`config.mk`:
```
export PLATFORM = asap7
export DESIGN_NAME = regfile_mp
export DESIGN_NICKNAME = d
export VERILOG_FILES = /design/src/rtl/regfile_mp.sv
export SDC_FILE = /design/constraint.sdc
export NUM_CORES = 1
export LEC_CHECK = 0
export ABC_AREA = 1
export BUFFER_PORTS_ARGS = -buffer_cell BUFx2_ASAP7_75t_R
export CELL_PAD_IN_SITES_DETAIL_PLACEMENT = 2
export CELL_PAD_IN_SITES_GLOBAL_PLACEMENT = 2
export CORE_MARGIN = 0.5
export CORE_UTILIZATION = 47
export CORNER = BC
export CTS_CLUSTER_DIAMETER = 10
export DETAILED_ROUTE_END_ITERATION = 6
export PLACE_DENSITY_LB_ADDON = 0.1
export SYNTH_ARGS = -nofsm -noshare
export SYNTH_HDL_FRONTEND = slang
export SYNTH_SLANG_ARGS = --single-unit
```
`constraint.sdc`:
```
# times in ps, capacitances in fF
create_clock -name clk -period 540 [get_ports clk]
set_input_delay 27 -clock clk [delete_from_list [all_inputs] [get_ports clk]]
set_output_delay 27 -clock clk [all_outputs]
set_load 2 [all_outputs]
```
`src/rtl/regfile_mp.sv`:
```
// rtl/regfile_mp.sv - multi-port register file with bypass, write-error flag and clear sweep
// Reads are registered; a clear sweep zeroes one register per cycle while busy is high.
module regfile_mp #(
   parameter  int N        = 8,
   parameter  int R        = 32,
   parameter  int RP       = 2,
   parameter  int ZERO_REG = 0,
   localparam int RR       = $clog2(R)
) (
   input  logic            clk,
   input  logic            rst,
   input  logic [N-1:0]    data_in,
   input  logic [RR-1:0]   reg_id_w,
   input  logic            wr,
   input  logic [RP*RR-1:0] reg_id_r,
   input  logic [RP-1:0]   rd_en,
   input  logic            clr,
   output logic [RP*N-1:0] data_out,
   output logic [RP-1:0]   rd_valid,
   output logic            busy,
   output logic            wr_err
);

   typedef enum logic {S_IDLE, S_CLEAR} state_t;

   localparam logic [RR:0]   R_LIM    = (RR+1)'(R);
   localparam logic [RR-1:0] LAST_IDX = RR'(R - 1);

   state_t          state_q, state_d;
   logic [RR-1:0]   idx_q, idx_d;
   logic [N-1:0]    mem_q [R];
   logic [N-1:0]    mem_d [R];
   logic [RP*N-1:0] dout_q, dout_d;
   logic [RP-1:0]   vld_q, vld_d;
   logic            err_q, err_d;

   logic            wr_in_range;
   logic            wr_zero;
   logic            wr_ok;
   logic [N-1:0]    rd_word [RP];

   assign wr_in_range = ({1'b0, reg_id_w} < R_LIM);
   assign wr_zero     = (ZERO_REG != 0) && (reg_id_w == '0);
   assign wr_ok       = (state_q == S_IDLE) && wr && !clr && wr_in_range && !wr_zero;

   // Each port sees the accepted same-edge write ahead of the stored contents.
   for (genvar k = 0; k < RP; k++) begin : g_rd
      logic [RR-1:0] rd_addr;
      logic          rd_zero;
      assign rd_addr = reg_id_r[k*RR +: RR];
      assign rd_zero = ({1'b0, rd_addr} >= R_LIM) || ((ZERO_REG != 0) && (rd_addr == '0));
      assign rd_word[k] = rd_zero                       ? '0      :
                          (wr_ok && reg_id_w == rd_addr) ? data_in :
                                                           mem_q[rd_addr];
   end

   always_comb begin
      state_d = state_q;
      idx_d   = idx_q;
      mem_d   = mem_q;
      dout_d  = dout_q;
      vld_d   = '0;
      err_d   = 1'b0;
      case (state_q)
         S_IDLE: begin
            err_d = wr && (clr || !wr_in_range);
            for (int k = 0; k < RP; k++) begin
               if (rd_en[k]) begin
                  vld_d[k]          = 1'b1;
                  dout_d[k*N +: N]  = rd_word[k];
               end
            end
            if (wr_ok) begin
               mem_d[reg_id_w] = data_in;
            end
            if (clr) begin
               state_d = S_CLEAR;
               idx_d   = '0;
            end
         end
         S_CLEAR: begin
            err_d        = wr;
            mem_d[idx_q] = '0;
            if (idx_q == LAST_IDX) begin
               state_d = S_IDLE;
               idx_d   = '0;
            end else begin
               idx_d = idx_q + 1'b1;
            end
         end
         default: begin
            state_d = S_IDLE;
            idx_d   = '0;
         end
      endcase
   end

   always_ff @(posedge clk or negedge rst) begin
      if (!rst) begin
         state_q <= S_IDLE;
         idx_q   <= '0;
         dout_q  <= '0;
         vld_q   <= '0;
         err_q   <= 1'b0;
         for (int i = 0; i < R; i++) begin
            mem_q[i] <= '0;
         end
      end else begin
         state_q <= state_d;
         idx_q   <= idx_d;
         dout_q  <= dout_d;
         vld_q   <= vld_d;
         err_q   <= err_d;
         mem_q   <= mem_d;
      end
   end

   assign data_out = dout_q;
   assign rd_valid = vld_q;
   assign busy     = (state_q == S_CLEAR);
   assign wr_err   = err_q;

endmodule

```
==> metrics.cfg <==
[floorplanning]
rows = 90
die_x_um = 25.60
pin_count = 49
die-area_um2 = 655.4
die_h_um = 25.60
initial_core_util = 0.4775
core_area_um2 = 595.7

[detailed_routing]
first_pass_iters = 4
wl_per_cell_um = 3.763
num_vias = 22600
antenna_left = 0
route.detailed.drc = 0
wl_m2_um = 3535
routed_wl_um = 9638
dr_wl_m3_um = 4804
drt_iter0_drc = 553
via_per_inst = 8.823
route.m4.wl_um = 1140

[clock_network]
cts_tree = built
clkTransAtPathRegs_ps = 15
cts_setup_buffers = 0
cts_buffer_depth = 3
cts_root_buffer = BUFx8
cts_sinks = 281
cts_buffers = 23
htree_num_levels = 1
clock_latency_ps = 75

[worst_setup_path]
reg2reg_from = idx_q[1]
path_class = primary input to flop
r2r_cells = 5
endpoint_kind = flop
rr_endpoint = mem_q[112]
start_kind = primary input
reg2reg_slack_ps = 241
critPathMaxFanout = 68
cp.arrival_ps = 387
critical_path_required_ps = 595

[yosys]
yosys.cell_types.count = 32
synthCells = 2126
ys_seq_area_frac = 0.3745
yosysWarningCount = 1
avgSynthCellArea_um2 = 0.1338
syn-cell-area_um2 = 284.5
synth-seq-cells = 281

[outcome]
status = complete, no violations

[sta]
hold_slack_ps = 5.368
finalCritPeriodShare = 0.6137
fin_tns_setup_ps = 0
relSlewSlack = 0.1315
rsz0062_at_grt = no
drv_slew = 0
worst_pin_slew_ps = 277.9
hold_viol_final = 0
finalClockSkew_ps = 9.807
setup_viol = 0
period_minus_slack_ps = 331.4
max_freq_mhz = 3018

[min_path]
worst_hold_startpoint = clr
min_path_type = primary input to flop
holdPathEnd = idx_q[1]
whs_path_depth = 5

[power]
switchingPower_uw = 1017
seqPwrFrac = 0.345
intPower_uw = 1373
power.total_uw = 2390
swShare = 0.4256
cellLeakagePower_uw = 0.1315
power_frac_clock = 0.334
combPwrFrac = 0.321
powerDensity_mw_per_mm2 = 7768
ir_drop_mv = 3.685

[placed_design]
routabilityCongestion = 0.5992
hpwl_um = 6423
port_buffers = 48

[final_layout]
fillers = 3995
final_common_cell = INVx1
most-common-layout-cells = 294 x INVx1, 281 x DFFASRHQNx1, 281 x TIEHIx1, 265 x NOR2x1, 227 x AO22x1
multi_input_area_um2 = 151.2
nets = 2393
drive_gt1_frac = 0.09954
ff_latch_area_um2 = 106.5
final_util = 0.5165
syn_to_final_growth_pct = 8.165
num_antenna_cells = 0

[global_routing]
grt_max_degree = 92
grt_pass1_wl_um = 13620
grt-ovfl-total = 0
grtUsageTotal = 0.1762
grt_pass1_vias = 19950

[job]
max_cap_violations = 0

sequential cells by signal (all words and copies together) (netlist names):
signal	count
busy	1
data_out	16
idx_q	5
mem_q	256
rd_valid	2
wr_err	1
power groups by stage:
stage                     combinational [uW]  clock, uW  sequential (uW)
after floorplan                          598          0              793
after global placement                   738          0              830
after detailed placement                 748          0              832
after CTS                                753        796              821
after global routing                     794        823              828
final                                    767        798              825
how the worst max path moves through the flow:
stage                           start          end  slack (ps)
after floorplan                  busy     mem_q[0]         346
after global placement    reg_id_r[0]  data_out[4]         171
after CTS                 reg_id_r[0]  data_out[4]         241
after global routing      reg_id_r[0]  data_out[4]         217
after detailed placement  reg_id_r[0]  data_out[4]         170
final                     reg_id_r[0]  data_out[4]         209
what timing repair did:
| item | CTS | global route |
|---|---|---|
| resized for setup | 0 | 0 |
| hold endpoints to repair | 85 | 12 |
| hold buffers | 17 | 1 |
Yosys cell counts:
master,n,area share
BUFx6f,5,0.0026
INVx1,295,0.045
AO22x1,227,0.10
AO32x1,3,0.0012
NOR2x2,1,0.00051
BUFx5,4,0.0016
OAI21x1,215,0.088
AND4x1,1,0.00036
NAND2x2,2,0.0010
AOI22x1,10,0.0051
BUFx2,116,0.030
NAND2x1,127,0.039
OAI22x1,24,0.012
BUFx12f,1,0.00092
BUFx3,25,0.0077
OA21x2,52,0.019
BUFx4f,1,0.00041
AND3x4,1,0.00072
NOR2x1,265,0.081
AND2x4,3,0.0015
XNOR2x2,10,0.0056
DFFASRHQNx1,281,0.37
AOI211x1,63,0.039
AO21x1,143,0.044
INVx6,1,0.00041
BUFx4,5,0.0018
INVx2,16,0.0033
AND2x2,18,0.0055
AND3x1,64,0.020
TIEHIx1,1,0.00015
NAND3x1,21,0.012
AOI21x1,125,0.051
worst max-delay path, stage by stage:
cell	delay [ps]
BUFx4	41
INVx2	98
BUFx6f	46
AO21x1	29
AO21x1	19
NAND3x1	13
NAND2x1	11
NAND2x1	16
NAND2x1	9
AOI21x1	9
cells by family (layout without fill, tap and decap cells):
kind of cell,count (synthesis),after routing,synth area share
AOI/OAI and AO/OA,862,862,0.3642
and+or+nand+nor,503,503,0.1618
xor gates and xnor gates,10,10,0.005638
other,1,281,0.0001538
DFF,281,281,0.3745
buffers and inverters,469,444,0.09380
per-stage QoR:
stage | cells | setup slack [ps] | area [um2]
2_1_floorplan | 2406 | 345.8 | 296.7
3_3_place_gp | 2501 | 170.7 | 295.6
3_5_place_dp | 2501 | 170.3 | 295.6
6_report | 2561 | 208.6 | 307.7
4_1_cts | 2560 | 241.0 | 307.6
5_1_grt | 2561 | 217.2 | 307.7
final cells by class:
type / count / share of cell area
Timing Repair Buffer: 90 / 0.02502
Clock buffer: 28 / 0.02459
Clock inverter: 14 / 0.01033
Inverter: 312 / 0.04540
Multi-Input combinational cell: 1375 / 0.4914
Tie cell: 281 / 0.03995
Sequential cell: 281 / 0.3462
Tap cell: 180 / 0.01706
per-layer routing:
metal | vias up | GRT usage | share of wire
M1 | 7398 | - | -
M2 | 13430 | 0.4281 | 0.37
M3 | 1655 | 0.3664 | 0.50
M4 | 115 | 0.04248 | 0.12
M5 | 0 | 0.02170 | 0.016
M6 | 0 | 0 | 0
M7 | - | 0 | 0
(Power assumes the default switching activity.)
